`src/rtl/iob_native_rr_arbiter_pkg.sv`:
```
// iob_native_rr_arbiter_pkg: shared FSM encoding and default error word for the IOb 2:1 arbiter
package iob_native_rr_arbiter_pkg;
  typedef enum logic {ST_IDLE = 1'b0, ST_BUSY = 1'b1} state_t;
  localparam logic [31:0] ERR_DATA_DEF = 32'hDEADBEEF;
endpackage

```
`src/rtl/iob_rr_arb2.sv`:
```
// iob_rr_arb2: two-requester round-robin grant with a last-grant register
module iob_rr_arb2 (
  input  logic       clk,
  input  logic       rst,
  input  logic [1:0] i_req,
  input  logic       i_upd,
  input  logic       i_upd_gnt,
  output logic       o_gnt
);
  logic r_last;
  // on a tie the requester that did not win last time goes next
  assign o_gnt = (&i_req) ? ~r_last : i_req[1];
  always_ff @(posedge clk)
    if (rst) r_last <= 1'b1;
    else if (i_upd) r_last <= i_upd_gnt;
endmodule

```
`src/rtl/iob_native_rr_arbiter.sv`:
```
// iob_native_rr_arbiter: shares one IOb-native slave between two masters, round-robin with watchdog
module iob_native_rr_arbiter
  import iob_native_rr_arbiter_pkg::*;
#(
  parameter int ADDR_W = 32,
  parameter int DATA_W = 32,
  parameter int TIMEOUT_W = 8,
  parameter logic [DATA_W-1:0] ERR_DATA = DATA_W'(ERR_DATA_DEF)
) (
  input  logic                clk,
  input  logic                rst,
  input  logic                m0_valid,
  input  logic [ADDR_W-1:0]   m0_addr,
  input  logic [DATA_W-1:0]   m0_wdata,
  input  logic [DATA_W/8-1:0] m0_wstrb,
  output logic [DATA_W-1:0]   m0_rdata,
  output logic                m0_ready,
  input  logic                m1_valid,
  input  logic [ADDR_W-1:0]   m1_addr,
  input  logic [DATA_W-1:0]   m1_wdata,
  input  logic [DATA_W/8-1:0] m1_wstrb,
  output logic [DATA_W-1:0]   m1_rdata,
  output logic                m1_ready,
  output logic                s_valid,
  output logic [ADDR_W-1:0]   s_addr,
  output logic [DATA_W-1:0]   s_wdata,
  output logic [DATA_W/8-1:0] s_wstrb,
  input  logic [DATA_W-1:0]   s_rdata,
  input  logic                s_ready,
  output logic                timeout
);
  state_t                r_state, w_state_nxt;
  logic                  r_gnt;
  logic [TIMEOUT_W-1:0]  r_wdog;
  logic                  w_arb_gnt, w_busy, w_done, w_tout, w_fin, w_req;
  logic [DATA_W-1:0]     w_rdata;
  iob_rr_arb2 u_arb (
    .clk       (clk),
    .rst       (rst),
    .i_req     ({m1_valid, m0_valid}),
    .i_upd     (w_fin),
    .i_upd_gnt (r_gnt),
    .o_gnt     (w_arb_gnt)
  );
  // gating with rst keeps every output low in the reset cycle even if the FSM was BUSY
  assign w_busy  = (r_state == ST_BUSY) & ~rst;
  assign w_req   = m0_valid | m1_valid;
  assign w_done  = w_busy & s_ready;
  assign w_tout  = w_busy & ~s_ready & (&r_wdog);
  assign w_fin   = w_done | w_tout;
  assign w_rdata = w_tout ? ERR_DATA : s_rdata;
  always_comb
    w_state_nxt = (r_state == ST_IDLE) ? (w_req ? ST_BUSY : ST_IDLE) : (w_fin ? ST_IDLE : ST_BUSY);
  always_ff @(posedge clk)
    if (rst) begin
      r_state <= ST_IDLE;
      r_gnt   <= 1'b0;
      r_wdog  <= '0;
    end else begin
      r_state <= w_state_nxt;
      if (r_state == ST_IDLE && w_req) r_gnt <= w_arb_gnt;
      r_wdog <= w_fin ? '0 : (w_busy ? r_wdog + TIMEOUT_W'(1) : r_wdog);
    end
  assign s_valid  = w_busy & ~w_tout & (r_gnt ? m1_valid : m0_valid);
  assign s_addr   = w_busy ? (r_gnt ? m1_addr : m0_addr) : '0;
  assign s_wdata  = w_busy ? (r_gnt ? m1_wdata : m0_wdata) : '0;
  assign s_wstrb  = w_busy ? (r_gnt ? m1_wstrb : m0_wstrb) : '0;
  assign m0_ready = w_fin & ~r_gnt;
  assign m1_ready = w_fin & r_gnt;
  assign m0_rdata = (w_busy & ~r_gnt) ? w_rdata : '0;
  assign m1_rdata = (w_busy & r_gnt) ? w_rdata : '0;
  assign timeout  = w_tout;
endmodule

```
`config.mk`:
```
export PLATFORM = ihp-sg13g2
export DESIGN_NAME = iob_native_rr_arbiter
export DESIGN_NICKNAME = d
export VERILOG_FILES = /design/src/rtl/iob_native_rr_arbiter_pkg.sv /design/src/rtl/iob_rr_arb2.sv /design/src/rtl/iob_native_rr_arbiter.sv
export SDC_FILE = /design/constraint.sdc
export NUM_CORES = 1
export LEC_CHECK = 0
export BUFFER_PORTS_ARGS = -buffer_cell sg13g2_buf_2
export CAP_MARGIN = 0
export CORE_MARGIN = 25
export CORE_UTILIZATION = 40
export DETAILED_ROUTE_END_ITERATION = 6
export GPL_ROUTABILITY_DRIVEN = 0
export MAX_ROUTING_LAYER = Metal4
export PLACE_DENSITY = 0.86
export SYNTH_ARGS = -nofsm -noshare
export SYNTH_HDL_FRONTEND = slang
export SYNTH_SLANG_ARGS = --single-unit
```
`constraint.sdc`:
```
create_clock -name clk -period 3.1 [get_ports clk]
set_clock_uncertainty 0.15 [all_clocks]
set_input_delay 0.155 -clock clk [delete_from_list [all_inputs] [get_ports clk]]
set_output_delay 0.155 -clock clk [all_outputs]
set_load 0.1 [all_outputs]
```
`ihp-sg13g2_excerpts/config.mk`:
```
# From ihp-sg13g2/config.mk (excerpt)
# A value set with ?= is a default, which the design's own settings replace.
export DONT_USE_CELLS += \
sg13g2_lgcp_1 \
sg13g2_sighold \
sg13g2_slgcp_1 \
sg13g2_dfrbp_2
export MIN_ROUTING_LAYER    ?= Metal2
export MAX_ROUTING_LAYER    ?= Metal5
```
`ihp-sg13g2_excerpts/tech.lef`:
```
# From ihp-sg13g2/lef/sg13g2_tech.lef (excerpt)
LAYER Metal1
  TYPE ROUTING ;
  DIRECTION HORIZONTAL ;
  PITCH 0.42 ;
  WIDTH 0.16 ;
END Metal1
LAYER Metal2
  TYPE ROUTING ;
  DIRECTION VERTICAL ;
  PITCH 0.48 ;
  WIDTH 0.20 ;
END Metal2
LAYER Metal3
  TYPE ROUTING ;
  DIRECTION HORIZONTAL ;
  PITCH 0.42 ;
  WIDTH 0.20 ;
END Metal3
LAYER Metal4
  TYPE ROUTING ;
  DIRECTION VERTICAL ;
  PITCH 0.48 ;
  WIDTH 0.20 ;
END Metal4
LAYER Metal5
  TYPE ROUTING ;
  DIRECTION HORIZONTAL ;
  PITCH 0.42 ;
  WIDTH 0.20 ;
END Metal5
# From ihp-sg13g2/lef/sg13g2_stdcell.lef (excerpt)
SITE CoreSite
  CLASS CORE ;
  SIZE 0.48 BY 3.78 ;
END CoreSite
```
`ihp-sg13g2_excerpts/setRC.tcl`:
```
# From ihp-sg13g2/setRC.tcl (excerpt)
# Resistance in kohm and capacitance in pF, per um of wire. Final timing uses extracted values instead.
set_layer_rc -layer Metal2 -resistance 2.53519E-03 -capacitance 1.69121E-04
set_layer_rc -layer Metal3 -resistance 1.54329E-03 -capacitance 1.82832E-04
set_layer_rc -layer Metal4 -resistance 6.31424E-04 -capacitance 1.66454E-04
set_layer_rc -layer Metal5 -resistance 6.84051E-04 -capacitance 8.57431E-05
set_wire_rc -signal -resistance 2.07259E-03 -capacitance 1.73072E-04
set_wire_rc -clock -resistance 2.48603E-03 -capacitance 1.44812E-04
```
`ihp-sg13g2_excerpts/cells.lib`:
```
/* An excerpt, not the whole library; the values are those that the flow read. It holds, for a
   selection of cell families, the type with the most instances after synthesis (run 1). It also
   covers part of the worst setup path after layout (run 1). Delay tables are given for some arcs of
   that path, cut to the rows and columns near its slews and loads. Of an arc's conditions, only
   those that set its delay on the path are kept. The other tables are samples, cut to their first
   index points. Other cells, attributes and tables are omitted. */
/* ihp-sg13g2/lib/sg13g2_stdcell_typ_1p20V_25C.lib */
library (sg13g2_stdcell_typ_1p20V_25C) {
  delay_model : table_lookup;
  capacitive_load_unit (1,pf);
  leakage_power_unit : "1pW";
  time_unit : "1ns";
  voltage_unit : "1V";
  nom_temperature : 25;
  nom_voltage : 1.2;
  operating_conditions (sg13g2_stdcell_typ_1p20V_25C) {
    process : 1;
    temperature : 25;
    voltage : 1.2;
  }
  power_lut_template (POWER_7x7ds1) {
    variable_1 : input_transition_time;
    variable_2 : total_output_net_capacitance;
  }
  lu_table_template (TIMING_DELAY_7x7ds1) {
    variable_1 : input_net_transition;
    variable_2 : total_output_net_capacitance;
  }
  cell (sg13g2_a21o_1) {
    area : 12.7008;
    pin (X) {
      direction : "output";
      function : "((A1*A2)+B1)";
      timing () {
        related_pin : "A2";
        timing_sense : positive_unate;
        timing_type : combinational;
        when : "!B1";
        cell_rise (TIMING_DELAY_7x7ds1) {
          index_1 ("0.0186, 0.0966, 0.174");
          index_2 ("0.001, 0.0234, 0.039");
          values ( \
            "0.0846909, 0.155278, 0.199183", \
            "0.117911, 0.188922, 0.232824", \
            "0.142171, 0.214277, 0.258252" \
          );
        }
      }
    }
    pin (A1) {
      direction : "input";
      capacitance : 0.00271758;
      rise_capacitance : 0.00270998;
      fall_capacitance : 0.00272519;
    }
    pin (A2) {
      direction : "input";
      capacitance : 0.00280734;
      rise_capacitance : 0.00285139;
      fall_capacitance : 0.00276328;
    }
    pin (B1) {
      direction : "input";
      capacitance : 0.00263163;
      rise_capacitance : 0.00269596;
      fall_capacitance : 0.00256731;
    }
  }
  cell (sg13g2_a21oi_1) {
    area : 9.072;
    cell_leakage_power : 114.477;
    pin (Y) {
      direction : "output";
      function : "!((A1*A2)+B1)";
    }
    pin (A1) {
      direction : "input";
      capacitance : 0.00301392;
      rise_capacitance : 0.00298592;
      fall_capacitance : 0.00304192;
    }
    pin (A2) {
      direction : "input";
      capacitance : 0.00304949;
      rise_capacitance : 0.00309582;
      fall_capacitance : 0.00300316;
    }
    pin (B1) {
      direction : "input";
      capacitance : 0.00287829;
      rise_capacitance : 0.0029488;
      fall_capacitance : 0.00280779;
    }
  }
  cell (sg13g2_and2_1) {
    area : 9.072;
    cell_leakage_power : 137.61;
    pin (X) {
      direction : "output";
      function : "(A*B)";
      timing () {
        related_pin : "A";
        timing_sense : positive_unate;
        timing_type : combinational;
        cell_rise (TIMING_DELAY_7x7ds1) {
          index_1 ("0.0186, 0.0966");
          index_2 ("0.001, 0.0234, 0.039");
          values ( \
            "0.0662975, 0.135082, 0.178785", \
            "0.0984872, 0.168245, 0.211872" \
          );
        }
      }
    }
    pin (A) {
      direction : "input";
      capacitance : 0.00254256;
      rise_capacitance : 0.00254437;
      fall_capacitance : 0.00254074;
    }
    pin (B) {
      direction : "input";
      capacitance : 0.00253612;
      rise_capacitance : 0.0025895;
      fall_capacitance : 0.00248274;
    }
  }
  cell (sg13g2_buf_1) {
    area : 7.2576;
    cell_leakage_power : 110.317;
    pin (X) {
      direction : "output";
      function : "A";
      timing () {
        related_pin : "A";
        timing_sense : positive_unate;
        timing_type : combinational;
        cell_rise (TIMING_DELAY_7x7ds1) {
          index_1 ("0.0186, 0.0966, 0.174, 0.3294, 0.6408");
          index_2 ("0.001, 0.0234, 0.039");
          values ( \
            "0.0497009, 0.115315, 0.158891", \
            "0.0829743, 0.149228, 0.192875", \
            "0.103788, 0.170779, 0.214343", \
            "0.132908, 0.202704, 0.246186", \
            "0.172056, 0.249008, 0.292117" \
          );
        }
      }
    }
    pin (A) {
      direction : "input";
      capacitance : 0.00226339;
      rise_capacitance : 0.00229273;
      fall_capacitance : 0.00223405;
    }
  }
  cell (sg13g2_buf_2) {
    area : 9.072;
    pin (X) {
      direction : "output";
      function : "A";
      timing () {
        related_pin : "A";
        timing_sense : positive_unate;
        timing_type : combinational;
        cell_rise (TIMING_DELAY_7x7ds1) {
          index_1 ("0.0186, 0.0966, 0.174");
          index_2 ("0.078, 0.1296");
          values ( \
            "0.169967, 0.241918", \
            "0.20844, 0.280341", \
            "0.234213, 0.306203" \
          );
        }
      }
    }
    pin (A) {
      direction : "input";
      capacitance : 0.00261926;
      rise_capacitance : 0.002663;
      fall_capacitance : 0.00257552;
    }
  }
  cell (sg13g2_dlygate4sd3_1) {
    area : 16.3296;
    pin (X) {
      direction : "output";
      function : "A";
      timing () {
        related_pin : "A";
        timing_sense : positive_unate;
        timing_type : combinational;
        cell_fall (TIMING_DELAY_7x7ds1) {
          index_1 ("0.0186, 0.0966");
          index_2 ("0.001, 0.0234");
          values ( \
            "0.35893, 0.437052", \
            "0.402075, 0.480173" \
          );
        }
      }
    }
    pin (A) {
      direction : "input";
      capacitance : 0.00150175;
      rise_capacitance : 0.00148316;
      fall_capacitance : 0.00152035;
    }
  }
  cell (sg13g2_nand2b_1) {
    area : 9.072;
    cell_leakage_power : 128.618;
    pin (Y) {
      direction : "output";
      function : "!(!A_N*B)";
      timing () {
        related_pin : "A_N";
        timing_sense : positive_unate;
        timing_type : combinational;
        cell_fall (TIMING_DELAY_7x7ds1) {
          index_1 ("0.0186, 0.0966");
          index_2 ("0.0234, 0.039");
          values ( \
            "0.158686, 0.222765", \
            "0.191487, 0.25572" \
          );
        }
      }
      internal_power () {
        related_pin : "B";
        rise_power (POWER_7x7ds1) {
          index_1 ("0.0186, 0.0966");
          index_2 ("0.001, 0.0234, 0.039");
          values ( \
            "0.00203708, 0.00218975, 0.00216363", \
            "0.00189283, 0.00205823, 0.00208232" \
          );
        }
      }
    }
    pin (A_N) {
      direction : "input";
      capacitance : 0.00224218;
      rise_capacitance : 0.0022721;
      fall_capacitance : 0.00221226;
    }
    pin (B) {
      direction : "input";
      capacitance : 0.00302537;
      rise_capacitance : 0.00314371;
      fall_capacitance : 0.00290704;
    }
  }
  cell (sg13g2_nor4_2) {
    area : 21.7728;
    pin (Y) {
      direction : "output";
      function : "!(A+B+C+D)";
      timing () {
        related_pin : "B";
        timing_sense : negative_unate;
        timing_type : combinational;
        cell_rise (TIMING_DELAY_7x7ds1) {
          index_1 ("0.174, 0.3294, 0.6408");
          index_2 ("0.001, 0.0468, 0.078");
          values ( \
            "0.148284, 0.429142, 0.614416", \
            "0.171035, 0.469407, 0.655678", \
            "0.198486, 0.541047, 0.735455" \
          );
        }
      }
    }
    pin (A) {
      direction : "input";
      capacitance : 0.00575888;
      rise_capacitance : 0.00569235;
      fall_capacitance : 0.0058254;
    }
    pin (B) {
      direction : "input";
      capacitance : 0.00571716;
      rise_capacitance : 0.00569981;
      fall_capacitance : 0.0057345;
    }
    pin (C) {
      direction : "input";
      capacitance : 0.00567206;
      rise_capacitance : 0.00570015;
      fall_capacitance : 0.00564397;
    }
    pin (D) {
      direction : "input";
      capacitance : 0.00553397;
      rise_capacitance : 0.00571868;
      fall_capacitance : 0.00534926;
    }
  }
}
```
# == Word level (Yosys, flattened, before mapping) ==
# Cells that the tools add are included.
# totals
register_bits,11
out_inout_bits,136
wordCells,41
# op_classes
addsub,1
mux,14
n_bitwise,18
reduce_logical,4
# ops
op,count
32-bit two-way mux,7
1-bit bitwise AND,10
8-bit by 1-bit adder with 8-bit output (second input constant),1
4-bit two-way mux,2
8-bit AND reduction,1
1-bit NOT,6
1-bit two-way mux,5
1-bit bitwise OR,2
2-bit AND reduction,1
2-bit OR reduction,1
1-bit logical AND,1

# == Depth between registers and ports, before layout ==
# Gate-level depths: netlist (run 1).
# depth
ltp_word,7
ltp_mapped,7
depth_no_buf,4

# == Cells and area by module ==
# From an unflattened synthesis (run 1), not the netlist that was laid out.
# hier_totals
hier_cells,390
hier_area_um2,3879.2
# modules_own_cells
module,instances,cells_each,area_per_inst_um2,seq_area_each_um2
iob_native_rr_arbiter,1,384,3781.2,489.9
iob_rr_arb2,1,6,98.0,49.0

# == Worst setup path before layout (run 1) ==
# No wires, ideal clock.
# synth_timing
path_type,reg2out
startpoint,register r_state
endpoint,output port s_valid
t_arrival_ns,1.953
slack_ns,0.842
path_stages_with_launch,6
n_path_buf,1
cell_sequence,dfrbpq_1 buf_8 nand4_1 or4_1 nor2_1 nor3_1
# synth_via
elab_chain_cells,6
# synth_rtl
item,line,rtl
"start, declared",iob_native_rr_arbiter.sv:32,"state_t r_state, w_state_nxt;"
"start signal, assigned",iob_native_rr_arbiter.sv:60,r_state <= w_state_nxt;
1-bit bitwise AND,iob_native_rr_arbiter.sv:46,assign w_busy = (r_state == ST_BUSY) & ~rst;
1-bit bitwise AND (2 in a row),iob_native_rr_arbiter.sv:49,assign w_tout = w_busy & ~s_ready & (&r_wdog);
via timeout,iob_native_rr_arbiter.sv:30,output logic timeout
1-bit NOT,iob_native_rr_arbiter.sv:64,assign s_valid = w_busy & ~w_tout & (r_gnt ? m1_valid : m0_valid);
1-bit bitwise AND (2 in a row),iob_native_rr_arbiter.sv:64,
"end, declared",iob_native_rr_arbiter.sv:24,"output logic s_valid,"
# The timed path passes the listed nets, and every way through them passes these cells.

# == Worst setup path after layout (run 1) ==
# layout_timing
startpoint,input port rst
endpoint,output port m0_rdata[28]
# layout_via
elab_chain_cells,6
word_cells_on_any_way,7
cone_classes,2 x mux; 5 x bitwise
# layout_rtl
item,line,rtl
"start, declared",iob_native_rr_arbiter.sv:11,"input logic rst,"
1-bit NOT *,iob_native_rr_arbiter.sv:46,
1-bit bitwise AND *,iob_native_rr_arbiter.sv:46,
1-bit bitwise AND (2 in a row),iob_native_rr_arbiter.sv:49,
32-bit two-way mux,iob_native_rr_arbiter.sv:51,assign w_rdata = w_tout ? ERR_DATA : s_rdata;
32-bit two-way mux *,iob_native_rr_arbiter.sv:70,assign m0_rdata = (w_busy & ~r_gnt) ? w_rdata : '0;
"end, declared",iob_native_rr_arbiter.sv:16,"output logic [DATA_W-1:0] m0_rdata,"
# Every way passes the cells marked *; elsewhere a longest branch is shown, timed or not.

# == Cells and area after synthesis (run 1), for the excerpt's cell types ==
# synth_cells_by_type
lib_cell,count,area_um2
nand2b_1,73,662.3
a21oi_1,70,635.0
and2_1,65,589.7
buf_1,29,210.5
a21o_1,25,317.5
nor4_2,1,21.8
buf_2,1,9.1
types not in the excerpt (20),133,1656.5
all cells,397,4102.3

# == Slew, load and delay along the final worst setup path (run 1) ==
# Extracted parasitics: loads include the wires, and delays are computed at the effective capacitance, not at the whole load.
# layout_launch
path_type,in2out
input_arrival_ns,0.1550
# layout_arcs
lib_cell,pins,edges,input_wire_delay_ns,input_transition_ns,output_load_pF,arc_delay_ns,out_arrival_ns
dlygate4sd3_1,A to X,fall to fall,0.0000,0.0001,0.0033,0.3566,0.5117
buf_2,A to X,fall to fall,0.0000,0.0377,0.0237,0.1004,0.6121
nand2b_1,A_N to Y,fall to fall,0.0003,0.0484,0.0295,0.1962,0.8085
nor4_2,B to Y,fall to rise,0.0004,0.1772,0.0262,0.3036,1.1125
buf_1,A to X,rise to rise,0.0003,0.2808,0.0318,0.2158,1.3286
buf_1,A to X,rise to rise,0.0003,0.1363,0.0317,0.1833,1.5122
a21o_1,A2 to X,rise to rise,0.0001,0.1352,0.0079,0.1520,1.6643
and2_1,A to X,rise to rise,0.0001,0.0473,0.0053,0.0913,1.7556
buf_2,A to X,rise to rise,0.0001,0.0353,0.1080,0.2182,1.9739
# layout_capture
t_arrival_ns,1.9765
t_required_ns,2.7950
slack_ns,0.8185

==> results of run 1 <==
==> metal layers <==
metal	wire length (um)	up-vias	GRT usage, %
Metal1	-	1940	-
Metal2	11900	1776	30.8
Metal5	0	-	-
Metal3	8590	100	16.9
Metal4	457	0	0
==> how the worst max path moves through the flow <==
| stage | start | end | slack, ns | cells after the start |
|---|---|---|---|---|
| after CTS | rst | s_addr[8] | 0.82 | 11 |
| after global routing | rst | m1_rdata[18] | 0.62 | 9 |
| after detailed placement | r_state | m1_rdata[3] | 1.07 | 8 |
| after global placement | r_state | m1_rdata[3] | 1.15 | 8 |
| final | rst | m0_rdata[28] | 0.82 | 9 |
| after floorplan | r_state | s_valid | 0.84 | 5 |
==> power by group through the flow <==
| stage | sequential [mW] | clock (mW) | combinational [mW] |
|---|---|---|---|
| 6_report | 0.199 | 0.0675 | 0.468 |
| 5_1_grt | 0.199 | 0.0731 | 0.492 |
| 4_1_cts | 0.199 | 0.0677 | 0.466 |
| 3_5_place_dp | 0.201 | 0 | 0.464 |
| 3_3_place_gp | 0.201 | 0 | 0.456 |
| 2_1_floorplan | 0.200 | 0 | 0.318 |
==> per-stage QoR <==
stage | cell area, um2 | total power [mW] | hold WS, ns | worst slack (ns) | cells
2_1_floorplan | 4170 | 0.518 | 0.0609 | 0.842 | 407
3_3_place_gp | 6940 | 0.657 | 0.165 | 1.15 | 727
6_report | 7000 | 0.735 | 0.0591 | 0.819 | 732
5_1_grt | 7000 | 0.764 | 0.0616 | 0.620 | 732
3_5_place_dp | 6940 | 0.666 | 0.168 | 1.07 | 727
4_1_cts | 7000 | 0.733 | 0.0529 | 0.823 | 732
==> synthesized netlist by cell type (all sizes together) <==
cell type	count
nand2	73
nor2	14
or2	1
nor4	2
inv	3
xnor2	6
buf	35
tiehi	1
nand2b	73
a21oi	72
dfrbpq	11
nand3	1
nand4	1
or4	1
nor3	5
a21o	25
mux2	1
a22oi	1
nor2b	4
and2	65
xor2	2
==> flip-flops by register name (all words and copies together), names as in the netlist <==
register      cells
u_arb.r_last      1
r_wdog            8
r_gnt             1
r_state           1
==> logic make-up after synthesis <==
logic type | after synthesis | share of synthesized area [%]
buf+inv | 38 | 9.46
other cells | 1 | 0.177
xor+xnor | 8 | 2.83
simple gates | 240 | 49.8
mux | 1 | 0.442
compound gates | 98 | 24.2
flops | 11 | 13.1
==> critical path, stage by stage <==
cell and delay (ns):
dlygate4sd3_1 0.36, buf_2 0.10, nand2b_1 0.20, nor4_2 0.30, buf_1 0.22, buf_1 0.18, a21o_1 0.15, and2_1 0.09
buf_2 0.22
==> timing repair <==
action / 4_1_cts / 5_1_grt
hold buffers: 1 / 0
setup buffers: 0 / 0
hold endpoints to repair: 1 / 0
==> layout make-up <==
cell class                 count  area, um2
inverter                       3       16.3
sequential                    11        539
fill                         558       2900
tie                           11       79.8
multi-input combinational    347       3170
clock buffer                   3       43.5
timing repair buffer         356       3150
clock inverter                 1       5.44
==> run metrics, run 1 <==
status=completed; R2R Path End=u_arb.r_last; Initial DRC Count=205; port bufs=between 300 and 400; area delta synth->final=70.7%; Post-Syn Area per Cell=10.3 um2; pwr/cell area=~100 mW/mm2; P_leak=226 nW; register-to-register setup slack=1.43 ns; clock-pin slew on the worst setup and hold paths=0.04 ns; sequential share of power=27.1%; chip width=151 um; sw frac=48.4%; post-synth top area share=16.1%; RSZ-0062 raised after global routing=no; core area=0.00991 mm2; FMAX=0.438 GHz; max-fanout violation count=0; clock buffer depth=2; synthesized cell area=0.00410 mm2; crit-path max FO=8; clock power share=under 10%; Starting Density=41.4%; DR WL/cell=28.7 um; row cnt=26; clk root buf=buf_4; CTS HTree Levels=1; hold_sp=m1_valid; r2r startpoint=r_state; Int Pwr=0.379 mW; Yosys warning total=1; final core occ=between 70% and 80%; R2R depth=6; Synth area leader=nand2b_1; # DRC=0; final net count=906; period utilisation layout=73.6%; clock period minus worst slack=2.28 ns; half-perimeter wire length after detailed placement=between 15 and 20 mm; CTS tree=done; Worst VDD drop=roughly 0.0016 V; Hold Path Stages=3; tap cells=0; vias in the first global route=between 3000 and 4000; antenna violations before repair=0; total CTS buffers=3; CP endpoint kind=output pin; CP required=between 2 and 3 ns; Worst slew margin=88.4%; sequential-to-total area share from yosys stat=13.1%; Comb pwr share=63.7%; GRT Util Overall=between 10% and 20%; signal arrival time at the worst endpoint=~2.0 ns; most common cell after layout, fill and taps aside=buf_2; commonest cells after routing, fill and taps aside=308 x buf_2, 73 x nand2_1, 73 x nand2b_1; CTS sink cnt=11; Switch Pwr=0.356 mW; largest net degree at the start of global routing=9; setup TNS=0 ns; Final Setup Violations=0; Die Area=approximately 0.023 mm2; Hold WC Path Type=in2reg; Hold Path End=r_state; ranking of synthesized cells by area=nand2b_1 16%, a21oi_1 15%, and2_1 14%, dfrbpq_1 13%, nand2_1 13%; Hold Fails Final Rpt=0; # IOs=309; die height=roughly 150 um; #FFs+latches synth=11; via count=3816; Post-Synthesis Cells=397; critical path class=in2out; Pins Over Slew Limit=0; Tightest Pin Transition=0.290 ns; crit start category=primary input; Worst-Skew Late Latency=0.17 ns; Final ANT Viol Nets=0; global-route wire length before repair=29.1 mm; PostCTS Resize Cnt=0; total gr overflow=0; max cap viols=0; TritonRoute pass-1 iters=4; final WL=21.0 mm; share of layout cells above drive strength 1=a little over two fifths; Yosys cell types=27; antenna fix cells=0; vias per cell=approximately 5.2
No activity file was read; power rests on OpenSTA's default activity.
==> inputs of run 2 (changes only) <==
--- a/config.mk
+++ b/config.mk
@@ -5,14 +5,15 @@
 export SDC_FILE = /design/constraint.sdc
 export NUM_CORES = 1
 export LEC_CHECK = 0
+export ABC_AREA = 1
 export BUFFER_PORTS_ARGS = -buffer_cell sg13g2_buf_2
 export CAP_MARGIN = 0
 export CORE_MARGIN = 25
-export CORE_UTILIZATION = 40
+export CORE_UTILIZATION = 36
 export DETAILED_ROUTE_END_ITERATION = 6
 export GPL_ROUTABILITY_DRIVEN = 0
 export MAX_ROUTING_LAYER = Metal4
-export PLACE_DENSITY = 0.86
+export PLACE_DENSITY = 0.81
 export SYNTH_ARGS = -nofsm -noshare
 export SYNTH_HDL_FRONTEND = slang
 export SYNTH_SLANG_ARGS = --single-unit
==> constraint.sdc (replaced) <==
create_clock -name clk -period 2.1 [get_ports clk]
set_clock_uncertainty 0.15 [all_clocks]
set_input_delay 0.105 -clock clk [delete_from_list [all_inputs] [get_ports clk]]
set_output_delay 0.105 -clock clk [all_outputs]
set_load 0.1 [all_outputs]
==> run metrics, run 2 <==
status=completed; final net count=917 (+1.2%); GRT Util Overall=16.2% (+0.17 points); post-synth top area share=16.6% (+0.44 points); total CTS buffers=3 (unchanged); Post-Synthesis Cells=400 (+0.76%); Commonest cells post-synth=106 x inv_1, 73 x nand2_1, 69 x o21ai_1; fin area=0.00691 mm2 (-1.3%); Layout Cells excl Fill=743 (+1.5%); Initial DRC Count=301 (+47%); Tightest Pin Transition=0.330 ns (+0.0400 ns); # DRC=0 (unchanged); Final ANT Viol Nets=0 (unchanged); P_leak=244 nW (+8.3%); final worst setup slack=0.101 ns (-0.717 ns); commonest cells after routing, fill and taps aside=281 x buf_2, 106 x inv_1, 73 x nand2_1; Die Area=0.0232 mm2 (+1.5%); total gr overflow=0 (unchanged); tap cells=0 (unchanged); DR WL/cell=29.6 um (+3.1%); FMAX=about 0.5 GHz; clock period minus worst slack=between 1.5 and 2 ns; signal arrival time at the worst endpoint=1.74 ns (-0.24 ns); Post-Syn Area per Cell=9.44 um2 (-8.7%); Hold WC Path Type=in2reg; period utilisation layout=95.2%; Synth area leader=o21ai_1; synthesized cell area=0.00378 mm2 (-8.0%); Post-DP Area=0.00664 mm2 (-4.4%); CTS sink cnt=11 (unchanged); CTS tree=done; Worst VDD drop=0.00277 V (+78%); vias in the first global route=3396 (-2.8%); sequential-to-total area share from yosys stat=14.3% (+1.1 points); chip width=152 um (+0.75%); Yosys cell types=26 (-3.7%); critical path class=in2out; Starting Density=37.8% (-3.7 points); area delta synth->final=83.0%; share of layout cells above drive strength 1=46.7% (+3.8 points); CP required=1.85 ns (-0.94 ns); half-perimeter wire length after detailed placement=19.8 mm (+3.1%); Yosys warning total=1 (unchanged); Final Setup Violations=0 (unchanged); antenna violations before repair=0 (unchanged); Largest register FFs=8 (unchanged); pwr/cell area=151 mW/mm2 (+44%); Hold Fails Final Rpt=0 (unchanged); crit-path max FO=8 (unchanged); pre-CTS WS=0.268 ns (-0.801 ns); dominant synthesized flop cell=dfrbpq_1; via count=3853 (+0.97%); CTS HTree Levels=1 (unchanged); max cap viols=0 (unchanged); Placed Cells=737 (+1.4%); core area=0.0100 mm2 (+0.95%); max-fanout violation count=0 (unchanged); row cnt=26 (unchanged); die height=152 um (+0.75%); TritonRoute pass-1 iters=4 (unchanged); CP endpoint kind=output pin; antenna fix cells=0 (unchanged); crit start category=primary input; top-count cell post-synth=inv_1; ranking of synthesized cells by area=o21ai_1 17%, inv_1 15%, dfrbpq_1 14%, nand2_1 14%, a21oi_1 7.9%; Worst-Skew Late Latency=0.17 ns (about the same); clk root buf=buf_4; Pins Over Slew Limit=0 (unchanged); Worst slew margin=86.8% (-1.6 points); largest net degree at the start of global routing=9 (unchanged); global-route wire length before repair=29.5 mm (+1.2%); #FFs+latches synth=11 (unchanged); most common cell after layout, fill and taps aside=buf_2; clock-pin slew on the worst setup and hold paths=0.05 ns (about the same); # IOs=309 (unchanged); Largest Register=r_wdog; port bufs=308 (unchanged); vias per cell=5.19 (-0.53%); clock buffer depth=2 (unchanged); final WL=22.0 mm (+4.7%)
-- run 2: final timing paths --
check        slack, ns    startpoint           end  depth (start not counted)
min              0.005      m1_valid       r_state                          3
min reg2reg       0.18  u_arb.r_last  u_arb.r_last                          2
max               0.10           rst  m0_rdata[21]                         12
max reg2reg       0.59     r_wdog[0]     r_wdog[7]                         10
-- run 2: report_power, final --
part	switching (mW)	internal (mW)	total (mW)
logic	0.475	0.179	0.654
registers	0.00292	0.287	0.290
clock network	0.0475	0.0540	0.102
-- run 2: worst max-delay path, stage by stage --
cell           delay, ns
dlygate4sd3_1       0.36
buf_2               0.09
nor2_2              0.16
inv_2               0.09
nor2_1              0.07
nor2b_2             0.13
buf_8               0.10
inv_8               0.03
buf_1               0.13
buf_1               0.15
a21oi_1             0.10
buf_2               0.24
-- run 2: timing repair --
action	CTS	global route
setup buffers	0	1
hold endpoints to repair	2	0
gates resized for setup	0	36
hold buffers	1	0
endpoints found under the setup margin	0	96
-- run 2: cells by family (layout without fill, tap and decap cells) --
logic type	after synthesis	after routing	synth area share, %
buf+inv	138	471	25.9
compound gates	124	124	32.8
simple gates	122	122	25.4
flops	11	11	14.3
xor+xnor	4	4	1.54
other cells	1	11	0.192
-- run 2: metrics by stage --
| stage | utilization (%) | hold WS (ns) | TNS (ns) | total power [mW] |
|---|---|---|---|---|
| 2_1_floorplan | - | 0.0109 | 0 | 0.713 |
| 3_3_place_gp | 66.3 | 0.0985 | 0 | 0.920 |
| 3_5_place_dp | 66.3 | 0.0993 | 0 | 0.929 |
| 4_1_cts | 67.0 | 0.00668 | 0 | 1.03 |
| 5_1_grt | 69.1 | 0.00734 | -0.0421 | 1.09 |
| 6_report | 69.1 | 0.00517 | 0 | 1.05 |
-- run 2: final cells by class --
class                           count  area [um2]
Clock buffer                        3        43.5
Clock inverter                      1        5.44
Fill cell                         564        3090
Inverter                          110         619
Multi-Input combinational cell    250        2260
Sequential cell                    11         539
Tie cell                           11        79.8
Timing Repair Buffer              357        3370
-- run 2: metal layers --
layer	global-route usage (%)	vias to the layer above	wire, um
Metal2	31.8	1766	12300
Metal4	0	0	1160
Metal5	-	-	0
Metal1	-	1902	-
Metal3	16.6	185	8540
==> inputs of run 3 (changes only) <==
--- a/config.mk
+++ b/config.mk
@@ -13,7 +13,8 @@
 export DETAILED_ROUTE_END_ITERATION = 6
 export GPL_ROUTABILITY_DRIVEN = 0
 export MAX_ROUTING_LAYER = Metal4
-export PLACE_DENSITY = 0.81
+export PLACE_DENSITY = 0.8
 export SYNTH_ARGS = -nofsm -noshare
 export SYNTH_HDL_FRONTEND = slang
+export SYNTH_HIERARCHICAL = 1
 export SYNTH_SLANG_ARGS = --single-unit
==> run metrics, run 3 <==
status=completed; Worst-Skew Late Latency=0.17 ns (about the same); Die Area=0.0237 mm2 (+2.0%); port bufs=308 (unchanged); Worst slew margin=88.9% (+2.1 points); area delta synth->final=77.7%; chip width=154 um (+0.98%); Metal3 WL=8.37 mm (-2.0%); CP Launch Point=rst; final net count=925 (+0.87%); commonest cells after routing, fill and taps aside=298 x buf_2, 111 x inv_1, 78 x nand2_1; Post-Syn Area per Cell=9.46 um2 (+0.18%); max-fanout violation count=0 (unchanged); core area=0.0105 mm2 (+5.3%); tap cells=0 (unchanged); Hold WC Path Type=in2reg; clock period minus worst slack=1.97 ns (-0.0303 ns); final WL=20.4 mm (-7.2%); register-to-register setup slack=0.87 ns (+0.28 ns); Metal2 WL=11.2 mm (-8.9%); Switch Pwr=0.566 mW (+7.6%); antenna violations before repair=0 (unchanged); largest net degree at the start of global routing=9 (unchanged); multi-input combinational cell area=0.00228 mm2 (+0.80%); Largest register FFs=8 (unchanged); via count=3729 (-3.2%); CP required=1.85 ns (about the same); clk root buf=buf_4; slowest CP cell=dlygate4sd3_1; DR WL/cell=27.1 um (-8.2%); post-synth top area share=16.3% (-0.24 points); ranking of synthesized cells by area=o21ai_1 16%, inv_1 15%, nand2_1 15%, dfrbpq_1 14%, a21oi_1 7.5%; R2R depth=7 (-3); total gr overflow=0 (unchanged); Post-Synthesis Cells=411 (+2.8%); slowest stage delay, CP=0.36 ns (about the same); CTS HTree Levels=1 (unchanged); Final Setup Violations=0 (unchanged); r2r startpoint=r_state; signal arrival time at the worst endpoint=1.71 ns (-0.03 ns); Starting Density=36.9% (-0.85 points); max cap viols=0 (unchanged); row cnt=27 (+3.8%); clock power share=9.1% (-0.6 points); share of layout cells above drive strength 1=45.9% (-0.76 points); dominant synthesized flop cell=dfrbpq_1; Final ANT Viol Nets=0 (unchanged); Worst VDD drop=0.00395 V (+43%); # DRC=0 (unchanged); Synth area leader=o21ai_1; crit-path max FO=8 (unchanged); fill count=636 (+13%); Hold Fails Final Rpt=0 (unchanged); setup TNS=0 ns (unchanged); Worst Setup EP=s_wdata[17]; critical path class=in2out; Comb pwr share=64.4% (+1.8 points); total CTS buffers=3 (unchanged); CP endpoint kind=output pin; final core occ=65.6% (-3.5 points); R2R Path End=r_wdog[0]; sequential-to-total area share from yosys stat=13.9% (-0.41 points); Initial DRC Count=243 (-19%); Largest Register=r_wdog; period utilisation layout=93.7% (-1.4 points); Commonest cells post-synth=110 x inv_1, 78 x nand2_1, 70 x o21ai_1; half-perimeter wire length after detailed placement=18.8 mm (-4.9%); Seq. cell area=539 um2 (unchanged); Yosys warning total=4 (+3); pwr/cell area=159 mW/mm2 (+5.0%); CTS tree=done; TritonRoute pass-1 iters=5 (+1); CTS sink cnt=11 (unchanged); P_leak=273 nW (+12%); Cell Chain, Critical Path=dlygate4sd3_1 > buf_2 > nor2_2 > inv_2 > nor2_2 > inv_2 > buf_2 > buf_1 > buf_1 > o21ai_1 > buf_4; sequential share of power=26.5% (-1.2 points); Pins Over Slew Limit=0 (unchanged); Yosys cell types=23 (-12%); vias in the first global route=3457 (+1.8%); setup bufs post-CTS=0 (unchanged); sw frac=51.6% (+1.3 points); Int Pwr=0.531 mW (+2.3%); FMAX=0.508 GHz (+1.5%); top-count cell post-synth=inv_1; die height=154 um (+0.98%); Metal4 routed WL=842 um (-28%); antenna fix cells=0 (unchanged); Tightest Pin Transition=0.278 ns (-0.0521 ns); synthesized cell area=0.00389 mm2 (+2.9%); crit start category=primary input; vias per cell=4.97 (-4.2%); clock buffer depth=2 (unchanged); RSZ-0062 raised after global routing=no; GRT Util Overall=15.1% (-1.0 points); clock-pin slew on the worst setup and hold paths=0.04 ns (about the same); most common cell after layout, fill and taps aside=buf_2; global-route wire length before repair=28.1 mm (-4.6%); # IOs=309 (unchanged); #FFs+latches synth=11 (unchanged)
-- run 3: changes by cell type after synthesis, sizes merged --
| cell | delta |
|---|---|
| inv | +6 |
| nand2 | +5 |
| xnor2 | -2 |
| a21oi | -1 |
| a22oi | -1 |
| and2 | -1 |
| nand2b | +1 |
| nand4 | +1 |
| nor2b | -1 |
| nor3 | +1 |
| o21ai | +1 |
| tiehi | +1 |
| xor2 | +1 |
-- run 3: logic make-up after synthesis --
logic type                share of synthesized area (%)
xor gates and xnor gates                           1.12
and+or+nand+nor                                    25.9
AOI/OAI and AO/OA                                  31.6
DFF                                                13.9
buffers and inverters                              27.2
other                                             0.373
-- run 3: critical path: cells and delay by family --
kind,cells,cell delay (ns)
buf+inv,8,1.26
simple gates,2,0.17
compound gates,1,0.16
-- run 3: worst min-delay path by stage --
stage,from,slack (ns),endpoint,cells after the start
finish,m1_valid,0.009,r_state,3
global placement,rst,0.15,u_arb/r_last,3
floorplan,rst,0.07,u_arb/r_last,2
global route,m1_valid,0.03,r_state,3
detailed placement,rst,0.15,u_arb/r_last,3
CTS,m1_valid,0.008,r_state,3
-- run 3: per-layer routing --
metal   global-route usage [%]  up-vias  share of wire (%)
Metal2                    29.2     1664                 55
Metal5                       -        -                  0
Metal1                       -     1926                  -
Metal4                       0        0                4.1
Metal3                    15.9      139                 41
-- run 3: through the flow --
step | cell area [um2] | hold WS, ns | instances | power (mW) | setup WS [ns]
final | 6910 | 0.00947 | 751 | 1.10 | 0.131
after global routing | 6910 | 0.0325 | 751 | 1.14 | 0.0000924
after CTS | 6880 | 0.00841 | 751 | 1.10 | 0.0810
after global placement | 6810 | 0.155 | 746 | 0.985 | 0.459
after floorplan | 3950 | 0.0651 | 420 | 0.767 | 0.210
after detailed placement | 6810 | 0.150 | 746 | 0.994 | 0.433
-- run 3: power groups by stage --
| stage | Combinational [mW] | Sequential [mW] | Clock, mW |
|---|---|---|---|
| global placement | 0.691 | 0.294 | 0 |
| CTS | 0.703 | 0.290 | 0.102 |
| finish | 0.706 | 0.290 | 0.100 |
| floorplan | 0.474 | 0.293 | 0 |
| detailed placement | 0.700 | 0.294 | 0 |
| global route | 0.739 | 0.291 | 0.110 |
-- run 3: layout make-up --
cell class | count | area share (%)
inverter | 116 | 9.30
timing repair buffer | 355 | 48.1
sequential | 11 | 7.80
multi-input combinational | 254 | 32.9
clock buffer | 3 | 0.630
tie | 11 | 1.16
clock inverter | 1 | 0.0788
-- run 3: repair_timing --
action	CTS	global route
hold buffers	1	0
endpoints found under the hold margin	2	0
setup endpoints to repair	0	8
gates resized for setup	0	6
